## src/rtl/chunk_accumulator_57_pkg.sv

```systemverilog
// ============================================================================
// Module : chunk_accumulator_57_pkg
// Desc   : Shared widths, state encoding and saturation constant for the
//          chunk accumulator.
// Rev    : 1.0 - initial release
// ============================================================================
`default_nettype none

package chunk_accumulator_57_pkg;

  localparam int ACC_W   = 57;
  localparam int CHUNK_W = 19;
  localparam int CNT_W   = 8;

  typedef enum logic [1:0] {
    IDLE  = 2'd0,
    ACCUM = 2'd1,
    HOLD  = 2'd2
  } state_t;

  localparam logic [ACC_W-1:0] c_acc_ones = '1;

endpackage

`default_nettype wire

```

## src/rtl/chunk_accumulator_57_adder.sv

```systemverilog
// ============================================================================
// Module : chunk_accumulator_57_adder
// Desc   : Zero-extending adder stage: ACC_W-bit operand plus CHUNK_W-bit
//          operand, producing an ACC_W+1-bit sum with carry in the MSB.
// Rev    : 1.0 - initial release
// ============================================================================
`default_nettype none

module chunk_accumulator_57_adder #(
  parameter int ACC_W   = 57,
  parameter int CHUNK_W = 19
) (
  input  logic [ACC_W-1:0]   A,
  input  logic [CHUNK_W-1:0] B,
  output logic [ACC_W:0]     Sum
);

  assign Sum = {1'b0, A} + {{(ACC_W - CHUNK_W + 1){1'b0}}, B};

endmodule

`default_nettype wire

```

## src/rtl/chunk_accumulator_57.sv

```systemverilog
// ============================================================================
// Module : chunk_accumulator_57
// Desc   : Accumulates a valid/ready stream of chunks per packet and holds the
//          total, sticky overflow and chunk count until accepted.
//          Build option CHUNK_ACC_SATURATE_EN: clamp at all-ones on carry-out
//          instead of wrapping modulo 2^ACC_W.
// Rev    : 1.0 - initial release
// ============================================================================
`default_nettype none

module chunk_accumulator_57
  import chunk_accumulator_57_pkg::*;
(
  input  logic               clk,
  input  logic               rst,
  input  logic               in_valid,
  output logic               in_ready,
  input  logic [CHUNK_W-1:0] in_chunk,
  input  logic               in_last,
  output logic               out_valid,
  input  logic               out_ready,
  output logic [ACC_W-1:0]   out_sum,
  output logic               out_ovf,
  output logic [CNT_W-1:0]   out_count
);

  state_t             r_state;
  logic [ACC_W-1:0]   r_acc;
  logic               r_ovf;
  logic [CNT_W-1:0]   r_count;
  logic               r_in_ready;
  logic               r_out_valid;
  logic [ACC_W-1:0]   r_out_sum;
  logic               r_out_ovf;
  logic [CNT_W-1:0]   r_out_count;

  logic [ACC_W:0]     w_sum;
  logic               w_carry;
  logic [ACC_W-1:0]   w_acc_next;
  logic               w_ovf_next;
  logic [CNT_W-1:0]   w_cnt_next;
  logic               w_accept;

  chunk_accumulator_57_adder #(
    .ACC_W   (ACC_W),
    .CHUNK_W (CHUNK_W)
  ) u_adder (
    .A   (r_acc),
    .B   (in_chunk),
    .Sum (w_sum)
  );

  // acc/ovf/count are zero whenever IDLE, so the same update covers the first chunk
  assign w_carry    = w_sum[ACC_W];
`ifdef CHUNK_ACC_SATURATE_EN
  assign w_acc_next = w_carry ? c_acc_ones : w_sum[ACC_W-1:0];
`else
  assign w_acc_next = w_sum[ACC_W-1:0];
`endif
  assign w_ovf_next = r_ovf | w_carry;
  assign w_cnt_next = (r_count == {CNT_W{1'b1}}) ? r_count : r_count + CNT_W'(1);
  assign w_accept   = in_valid && r_in_ready;

  always_ff @(posedge clk or posedge rst) begin
    if (rst) begin
      r_state     <= IDLE;
      r_acc       <= '0;
      r_ovf       <= 1'b0;
      r_count     <= '0;
      r_in_ready  <= 1'b1;
      r_out_valid <= 1'b0;
      r_out_sum   <= '0;
      r_out_ovf   <= 1'b0;
      r_out_count <= '0;
    end else begin
      case (r_state)
        IDLE, ACCUM: begin
          if (w_accept) begin
            r_acc   <= w_acc_next;
            r_ovf   <= w_ovf_next;
            r_count <= w_cnt_next;
            if (in_last) begin
              r_state     <= HOLD;
              r_in_ready  <= 1'b0;
              r_out_valid <= 1'b1;
              r_out_sum   <= w_acc_next;
              r_out_ovf   <= w_ovf_next;
              r_out_count <= w_cnt_next;
            end else begin
              r_state <= ACCUM;
            end
          end
        end
        HOLD: begin
          if (out_ready) begin
            r_state     <= IDLE;
            r_in_ready  <= 1'b1;
            r_out_valid <= 1'b0;
            r_acc       <= '0;
            r_ovf       <= 1'b0;
            r_count     <= '0;
          end
        end
        default: begin
          r_state    <= IDLE;
          r_in_ready <= 1'b1;
        end
      endcase
    end
  end

  assign in_ready  = r_in_ready;
  assign out_valid = r_out_valid;
  assign out_sum   = r_out_sum;
  assign out_ovf   = r_out_ovf;
  assign out_count = r_out_count;

endmodule

`default_nettype wire

```

## config.mk

```make
export PLATFORM = asap7
export DESIGN_NAME = chunk_accumulator_57
export DESIGN_NICKNAME = d
export VERILOG_FILES = /design/src/rtl/chunk_accumulator_57_pkg.sv /design/src/rtl/chunk_accumulator_57_adder.sv /design/src/rtl/chunk_accumulator_57.sv
export SDC_FILE = /design/constraint.sdc
export NUM_CORES = 1
export LEC_CHECK = 0
export BUFFER_PORTS_ARGS = -buffer_cell BUFx2_ASAP7_75t_R
export CORE_MARGIN = 1
export CORE_UTILIZATION = 45
export CORNER = WC
export CTS_BUF_LIST = BUFx16f_ASAP7_75t_R
export CTS_CLUSTER_DIAMETER = 20
export DETAILED_ROUTE_END_ITERATION = 10
export PLACE_DENSITY = 0.64
export SLEW_MARGIN = 0
export SYNTH_ARGS = -nofsm -noshare
export SYNTH_HDL_FRONTEND = slang
export SYNTH_SLANG_ARGS = --single-unit
```

## constraint.sdc

```tcl
# times in ps, capacitances in fF
create_clock -name clk -period 1310 [get_ports clk]
set_input_delay 131 -clock clk [delete_from_list [all_inputs] [get_ports clk]]
set_output_delay 131 -clock clk [all_outputs]
set_load 5 [all_outputs]
```

======== Word level (Yosys, flattened, before mapping) ========
Index checks and enable logic that the tools add are counted.
storage, ports and cells
  register bits ........................... 136
  output and inout port bits .............. 68
  logic and storage cells ................. 48
cells by class
  $add $sub $neg .......................... 2
  equality and inequality tests ........... 6
  muxes and demuxes ....................... 21
  bitwise gates (word level) .............. 1
  reduce and logical (&&, ||, !) cells .... 9
operators by type and width
  kind                   number
  $mux W57               2
  $pmux W57 S2           1
  $add A57 B19 Y58       1
  $mux W8                3
  $pmux W8 S2            1
  $reduce_and A3 Y1      3
  $add A8 B1 Y8 const B  1
  $eq A8 B8 Y1 const B   1
  $mux W1                7
  $mux W2                3
  $ne A2 B2 Y1 const B   3
  $pmux W1 S2            3
  $pmux W2 S2            1
  $reduce_and A4 Y1      1
  $eq A2 B1 Y1 const B   1
  $eq A2 B2 Y1 const B   1
  $logic_not A2 Y1       1
  $reduce_and A2 Y1      1
  $reduce_bool A2 Y1     1
  $reduce_or A2 Y1       1
  $logic_and A1 B1 Y1    1
  $or A1 B1 Y1           1

======== Depth between registers and ports, before layout ========
Gate-level depths: netlist of the first run.
  depth after elaboration ................. 4
  gate-level depth with buffers ........... 12

======== Modules after synthesis ========
A second synthesis of the first run with hierarchy kept.
second synthesis, totals
  cells, all modules ...................... 890
  area total of the unflattened synthesis .. 124.163 um^2
modules (own cells, without submodules)
  module                      instances  cells each  area an instance (um^2)
  chunk_accumulator_57        1          545         85.453
  chunk_accumulator_57_adder  1          345         38.710

======== Worst setup path before layout of the first run ========
No wires, ideal clock.
  kind .................................... input -> register
  start ................................... in in_chunk[0]
  end ..................................... reg r_acc[46]
  arrival time ............................ 594.1 ps
  required time ........................... 1275.6 ps
  path slack .............................. 681.4 ps
  cell stages on the path ................. 11
  path through ............................ AND2x2 FAx1 INVx1 MAJx2 MAJx2 AO21x1 AOI21x1 AND2x2 BUFx2 OR3x1 AO31x2
on the way
  word-level cells in the longest chain between the ends .. 3
RTL lines
  element                 line                              text
  start: declaration      chunk_accumulator_57.sv:18        input logic [CHUNK_W-1:0] in_chunk,
  $add A57 B19 Y58        chunk_accumulator_57_adder.sv:18  assign Sum = {1'b0, A} + {{(ACC_W - CHUNK_W + 1){1'b0}}, B};
  $mux W57                chunk_accumulator_57.sv:78        if (w_accept) begin
  $pmux W57 S2            chunk_accumulator_57.sv:76        case (r_state)
  end signal: assignment  chunk_accumulator_57.sv:79        r_acc <= w_acc_next;
  end: declaration        chunk_accumulator_57.sv:28        logic [ACC_W-1:0] r_acc;
Every way passes these cells. The select of a mux whose other input is x is not followed.
A chain may end at the register's enable or synchronous reset.

======== Worst setup path in the final report of the first run ========
  start ................................... reg r_acc[0]
  end ..................................... reg r_acc[37]
on the way
  word-level cells in the longest chain between the ends .. 3
RTL lines
  element           line
  $add A57 B19 Y58  chunk_accumulator_57_adder.sv:18
  $mux W57          chunk_accumulator_57.sv:78
  $pmux W57 S2      chunk_accumulator_57.sv:76
Every way passes these cells. The select of a mux whose other input is x is not followed.

==> results of run 1 <==
report_power, final:
group	leakage (nW)	internal, mW	switching, mW	total (mW)
logic	1110	0.123	0.155	0.279
registers	293	0.128	0.0281	0.156
clock network	140	0.0737	0.0482	0.122
total	1550	0.324	0.232	0.557
worst max path at each step:
stage | start | to | slack (ps)
6_report | r_acc[0]$_DFFE_PP0P_ | r_acc[37]$_DFFE_PP0P_ | 614
3_5_place_dp | in_chunk[0] | r_acc[52]$_DFFE_PP0P_ | 588
3_3_place_gp | in_chunk[0] | r_acc[45]$_DFFE_PP0P_ | 596
5_1_grt | r_acc[0]$_DFFE_PP0P_ | r_acc[30]$_DFFE_PP0P_ | 581
4_1_cts | r_acc[0]$_DFFE_PP0P_ | r_acc[37]$_DFFE_PP0P_ | 611
2_1_floorplan | rst | in_ready$_DFFE_PP1P_ | 352
cell families (layout without fill, tap and decap cells):
logic type / after synthesis / in the layout / share of synthesized area, %
simple gates: 326 / 326 / 22.0
compound gates: 285 / 285 / 25.9
buf+inv: 222 / 287 / 8.58
flops: 136 / 136 / 37.2
xor+xnor: 48 / 48 / 5.56
fa+ha+maj: 6 / 6 / 0.621
other cells: 1 / 136 / 0.0316
routing by layer:
metal	vias up	share of wire (%)	track usage, %
M6	0	0	0
M2	5816	40	24.4
M1	3803	-	-
M3	594	48	19.2
M5	0	2.1	2.23
M7	-	0	0
M4	65	9.1	2.60
Yosys cell counts, drive strengths merged, types with 4 or more instances:
| library cell | number | area (um2) |
|---|---|---|
| OR5 | 13 | 1.52 |
| OR2 | 20 | 1.75 |
| NAND2 | 21 | 1.84 |
| AOI211 | 7 | 1.22 |
| AO21 | 88 | 7.70 |
| NOR2 | 26 | 2.27 |
| OR4 | 25 | 2.55 |
| AOI21 | 22 | 2.57 |
| BUF | 67 | 5.09 |
| AND5 | 9 | 1.05 |
| MAJ | 5 | 0.656 |
| AND2 | 87 | 7.61 |
| DFFASRHQN | 136 | 51.6 |
| AO31 | 26 | 6.07 |
| AND4 | 14 | 1.43 |
| OA21 | 26 | 2.65 |
| INV | 155 | 6.79 |
| OA211 | 23 | 2.68 |
| AOI221 | 4 | 0.816 |
| NOR3 | 6 | 0.962 |
| AO22 | 16 | 2.10 |
| OAI22 | 12 | 1.75 |
| AO221 | 12 | 1.75 |
| AO32 | 14 | 1.65 |
| OR3 | 57 | 4.99 |
| XOR2 | 9 | 1.44 |
| OA31 | 4 | 0.875 |
| AND3 | 43 | 3.76 |
| OAI21 | 19 | 2.22 |
| AOI22 | 10 | 1.46 |
| NAND3 | 5 | 0.802 |
| XNOR2 | 39 | 6.25 |
per-stage QoR:
step	std cells	total power, mW	area [um2]	utilization [%]	setup WS (ps)
final	1352	0.557	157	52.1	614
after global routing	1352	0.578	157	52.1	581
after CTS	1352	0.560	157	52.1	611
after detailed placement	1320	0.437	150	49.8	588
after global placement	1320	0.436	150	49.8	596
after floorplan	1159	0.396	144	-	352
critical path: cells and delay by family (launching register included):
family                   cells  cell delay (ps)
flip-flops                   1              109
AND/OR/NAND/NOR              3              154
AO/OA/AOI/OAI                3              114
adder cells (fa/ha/maj)      3              121
buffers and inverters        3              150
registers in the layout, summed over array words and instances, names as in the netlist, 2 cells and up:
| register | cells |
|---|---|
| out_count | 8 |
| out_sum | 57 |
| r_count | 8 |
| r_state | 2 |
| r_acc | 57 |
final cells by class:
class | count | area share (%)
Timing Repair Buffer | 100 | 4.71
Multi-Input combinational cell | 665 | 47.6
Clock buffer | 17 | 3.46
Tie cell | 136 | 3.78
Clock inverter | 15 | 0.935
Sequential cell | 136 | 32.7
Tap cell | 128 | 2.37
Inverter | 155 | 4.34
==> reports/metrics.yaml, run 1 <==
run_status:
  status: "completed"
sta:
  worst_pin_slew_ps: 269
  finalSetupTns_ps: 0
  fin_worst_skew_ps: 10.4
  period_share_pct: 53.1
  maxSlewViolCount: 0
  whs_ps: 82.2
  final-hold-violation-count: 0
  setup_violations: 0
  rsz0062_at_grt: "no"
  fin_crit_ps: 696
  relSlewSlack_pct: 16.0
  max_freq_mhz: 1440
setup_path:
  r2r_end: "r_acc[37]$_DFFE_PP0P_"
  crit_path_end_kind: "register"
  slowest_stage: "DFFASRHQNx1"
  r2r-start: "r_acc[0]$_DFFE_PP0P_"
  cpPeakStageDelay_ps: 109
  crit_type: "register to register"
  crit_required_ps: 1358
  reg2reg_slack_ps: 614
  critPathMaxFanout: 24
  cp-start-kind: "register"
  arrival_ps: 744
  path_cells: "INVx1 -> AND2x2 -> FAx1 -> INVx1 -> MAJx2 -> MAJx2 -> AO21x1 -> AOI21x1 -> NAND2x1 -> BUFx2 -> AND5x1 -> AO221x1"
  reg2regPathDepth: 12
yosys:
  ys_seq_area_share_pct: 37.2
  synth_area_per_cell_um2: 0.135
  synth_cell_types: 40
  synthCells: 1024
  ys_ff_latch: 136
  synthArstFlopShare_pct: 100
  yosys_warnings: 1
  synth_area_um2: 138
  synth_ff_type: "DFFASRHQNx1"
hold_path:
  min_path_cells: 1
  worstHoldStart: "out_sum[44]$_DFFE_PP0P_"
  hp-class: "register to register"
  holdPathEnd: "out_sum[44]$_DFFE_PP0P_"
clock_network:
  cts_buffer_depth: 2
  cts.sinks: 136
  ctsResizeCount: 0
  cts_tree: "done"
  cts_setup_buffers: 0
  ctsRootBufferMaster: "BUFx16f"
  clkTransAtPathRegs_ps: 19
  cts_buffers: 17
  cts.hold.buffers_added: 0
  htreeDepth: 4
  clock_latency_ps: 87
global_routing:
  grt_usage_pct: 9.90
  grt_max_degree: 85
  first_global_vias: 9155
  grt_overflow: 0
  grt_pass1_wl_um: 4860
route:
  wl_m3_um: 1500
  drc_errors: 0
  drt-initial-drc-count: 289
  drt-total-wl_um: 3110
  m2Wirelength_um: 1250
  wl_m4_um: 282
  wl_per_cell_um: 2.30
  first_pass_iters: 4
  drtAntennaViolNets: 0
  viasPerCell: 7.60
  num_vias: 10300
final_layout:
  antennaDiodeCount: 0
  final_common_cell: "INVx1"
  layout_common_cells: "154 x INVx1, 136 x DFFASRHQNx1, 136 x TIEHIx1"
  nets: 1236
  fill_cells: 1655
  layout-drive-gt1-share_pct: 30.6
  syn2layout_area_growth_pct: 13.7
  seq_area_um2: 51.6
  multiInputGateArea_um2: 75.0
die:
  fp.dieW_um: 19.5
  initial_core_util_pct: 45.8
  num_io_pins: 92
  std_cell_rows: 64
  core-area_um2: 302
  dieArea_um2: 382
  die_h_um: 19.5
placed_design:
  gp_congestion: 0.590
  io_buffers: 91
  dp_hpwl_um: 2180
pwr:
  pwr_density_cell_mw_per_mm2: 3540
  ir_drop_mv: 1.31
  leakagePower_nw: 1550
job:
  cap_violations: 0
Note: power is estimated with default switching activity, not from simulation.
==> inputs of run 2 (changes only) <==
--- a/config.mk
+++ b/config.mk
@@ -5,6 +5,7 @@
 export SDC_FILE = /design/constraint.sdc
 export NUM_CORES = 1
 export LEC_CHECK = 0
+export ABC_AREA = 1
 export BUFFER_PORTS_ARGS = -buffer_cell BUFx2_ASAP7_75t_R
 export CORE_MARGIN = 1
 export CORE_UTILIZATION = 45
==> constraint.sdc (replaced) <==
# times in ps, capacitances in fF
create_clock -name clk -period 690 [get_ports clk]
set_input_delay 69 -clock clk [delete_from_list [all_inputs] [get_ports clk]]
set_output_delay 69 -clock clk [all_outputs]
set_load 5 [all_outputs]
==> reports/metrics.yaml, run 2 <==
clock_network:
  cts_buffers: 17  # unchanged
  clkTransAtPathRegs_ps: 17  # -2 ps
  htreeDepth: 4  # unchanged
  cts_tree: "done"
  cts.sinks: 136  # unchanged
  ctsRootBufferMaster: "BUFx16f"
  cts_setup_buffers: 0  # unchanged
  ctsResizeCount: 0  # unchanged
  cts.hold.buffers_added: 0  # unchanged
  clock_latency_ps: 85  # -2 ps
  cts_buffer_depth: 2  # unchanged
global_routing:
  busiest_layer: "M2"
  gr-usage-m4_pct: 2.30  # -0.30 points
  grt_pass1_wl_um: 4680  # -3.7%
  grt_overflow: 0  # unchanged
  gr-usage-m3_pct: 21.1  # +1.9 points
  use_m2_pct: 22.0  # -2.5 points
  grt_max_degree: 61  # -28%
  grt_usage_pct: 9.83  # -0.070 points
  first_global_vias: 8726  # -4.7%
final_layout:
  syn2layout_area_growth_pct: 14.8
  layout_common_cells: "197 x INVx1, 136 x DFFASRHQNx1, 136 x TIEHIx1"
  layout-drive-gt1-share_pct: 19.9  # -11 points
  final_common_cell: "INVx1"
  fill_cells: 1664  # +0.54%
  antennaDiodeCount: 0  # unchanged
  nets: 1288  # +4.2%
  utilization_pct: 52.4  # +0.28 points
yosys:
  synthCells: 1055  # +3.0%
  synthTopCellsByArea: "DFFASRHQNx1 38%, NOR2x1 8.0%, OAI21x1 7.2%"
  ys_ff_latch: 136  # unchanged
  synth_ff_type: "DFFASRHQNx1"
  netlist.area_leader.share_pct: 37.6  # +0.40 points
  ys_seq_area_share_pct: 37.6  # +0.40 points
  yosys.area.top_type: "DFFASRHQNx1"
  yosysMostFrequentCell: "INVx1"
  synthArstFlopShare_pct: 100  # unchanged
  yosys_warnings: 1  # unchanged
  synth_common_cells: "198 x INVx1, 136 x DFFASRHQNx1, 126 x NOR2x1"
  synth_area_per_cell_um2: 0.130  # -4.0%
  synth_cell_types: 35  # -13%
  synth_area_um2: 137  # -1.1%
pwr:
  leakagePower_nw: 1510  # -2.2%
  p_switching_uw: 517  # +120%
  p_int_uw: 630  # +94%
  pwr_density_cell_mw_per_mm2: 7300  # +110%
  ir_drop_mv: 3.00  # +130%
  p_clk_share_pct: 20.2  # -1.7 points
  seqPwrFrac_pct: 28.0  # about the same
  comb_power_share_pct: 51.8  # +1.7 points
  switching_share_pct: 45.0  # +3.4 points
sta:
  fin_worst_skew_ps: 7.89  # -2.56 ps
  finalSetupTns_ps: 0  # unchanged
  fin_crit_ps: 580  # -115 ps
  maxSlewViolCount: 0  # unchanged
  max_freq_mhz: 1720  # +20%
  rsz0062_at_grt: "no"
  final-hold-violation-count: 0  # unchanged
  setup_violations: 0  # unchanged
  worst_pin_slew_ps: 217  # -51.9 ps
  relSlewSlack_pct: 32.2  # +16 points
  period_share_pct: 84.1  # +31 points
die:
  die_h_um: 19.4  # -0.48%
  fp.dieW_um: 19.4  # -0.48%
  dieArea_um2: 378  # -0.95%
  initial_core_util_pct: 45.6  # -0.20 points
  core-area_um2: 300  # -0.62%
  std_cell_rows: 64  # unchanged
  num_io_pins: 92  # unchanged
route:
  drt-initial-drc-count: 172  # -40%
  drc_errors: 0  # unchanged
  num_vias: 9446  # -8.1%
  drt-total-wl_um: 2990  # -3.7%
  first_pass_iters: 4  # unchanged
  wl_per_cell_um: 2.13  # -7.3%
  drtAntennaViolNets: 0  # unchanged
  viasPerCell: 6.73  # -11%
placed_design:
  dp_hpwl_um: 2300  # +5.7%
  gp_congestion: 0.617  # +4.6%
  io_buffers: 91  # unchanged
setup_path:
  crit_type: "register to register"
  critPathMaxFanout: 4  # -83%
  crit_required_ps: 740  # -618 ps
  reg2regPathDepth: 13  # +1
  crit_path_end_kind: "register"
  cp-start-kind: "register"
  arrival_ps: 631  # -113 ps
run_status:
  status: "completed"
job:
  cap_violations: 0  # unchanged
hold_path:
  hp-class: "input port to asynchronous set/reset pin"
-- run 2: changes by cell type in the layout (fill, tap and decap cells not counted), sizes merged, moves of 23 or more --
| cell | delta |
|---|---|
| AND2 | -62 |
| AO21 | -51 |
| AO31 | -26 |
| AOI21 | +62 |
| INV | +49 |
| NAND2 | +87 |
| NOR2 | +101 |
| OA211 | -23 |
| OAI21 | +66 |
| OR3 | -51 |
| XOR2 | +41 |
-- run 2: final cells by class --
cell class / instances / area [um2] / area share (%)
repair buffers: 102 / 7.77 / 4.94
flip-flops and latches: 136 / 51.6 / 32.8
multi-input cells: 667 / 72.5 / 46.1
inverters: 203 / 9.03 / 5.74
clock inverters: 15 / 1.28 / 0.816
clock buffers: 17 / 5.45 / 3.47
tie cells: 136 / 5.95 / 3.78
well taps: 128 / 3.73 / 2.37
-- run 2: final timing paths --
path                                            to               startpoint  slack, ps
max reg2reg                out_sum[18]$_DFFE_PP0P_     r_acc[0]$_DFFE_PP0P_        110
min in group clk            r_state[0]$_DFFE_PP0P_                 in_valid         27
max in group asynchronous     r_acc[3]$_DFFE_PP0P_                      rst        491
min reg2reg                out_sum[22]$_DFFE_PP0P_  out_sum[22]$_DFFE_PP0P_         83
min                        out_sum[39]$_DFFE_PP0P_                      rst         22
max                        out_sum[18]$_DFFE_PP0P_     r_acc[0]$_DFFE_PP0P_        110
-- run 2: power groups by stage --
stage	Sequential [mW]	Combinational (mW)	Clock, mW
finish	0.321	0.595	0.232
floorplan	0.314	0.516	0
global route	0.326	0.627	0.242
CTS	0.321	0.601	0.234
detailed placement	0.323	0.599	0
global placement	0.323	0.596	0
-- run 2: logic make-up after synthesis --
kind of cell    count (synthesis)  share of synthesized area [%]
fa+ha+maj                       2                          0.245
xor+xnor                       73                           8.56
flops                         136                           37.6
buf+inv                       251                           9.41
compound gates                262                           22.0
simple gates                  330                           22.1
other cells                     1                         0.0319
-- run 2: critical path, stage by stage, from the launching register on --
cell and delay (ps):
DFFASRHQNx1 95, INVx1 28, NAND2x1 25, INVx1 23, FAx1 38, INVx1 37, OAI21x1 24, AOI21x1 47
AOI21x1 40, OAI21x1 34, AOI21x1 40, XOR2x2 57, NAND2x1 18, OA21x2 36
-- run 2: layer usage --
| metal | routed length [um] | up-vias |
|---|---|---|
| M1 | - | 3609 |
| M2 | 1130 | 5307 |
| M3 | 1580 | 457 |
| M4 | 217 | 73 |
| M5 | 69 | 0 |
| M6 | 0 | 0 |
| M7 | 0 | - |
-- run 2: per-stage QoR --
step | cells | setup slack, ps | power (mW) | instance area [um2] | hold slack [ps]
5_1_grt | 1404 | 79.0 | 1.19 | 157 | 20.5
2_1_floorplan | 1190 | 165 | 0.830 | 143 | 79.3
4_1_cts | 1404 | 111 | 1.16 | 157 | 23.2
3_5_place_dp | 1372 | 117 | 0.922 | 151 | 83.8
6_report | 1404 | 110 | 1.15 | 157 | 21.9
3_3_place_gp | 1372 | 124 | 0.919 | 151 | 82.5
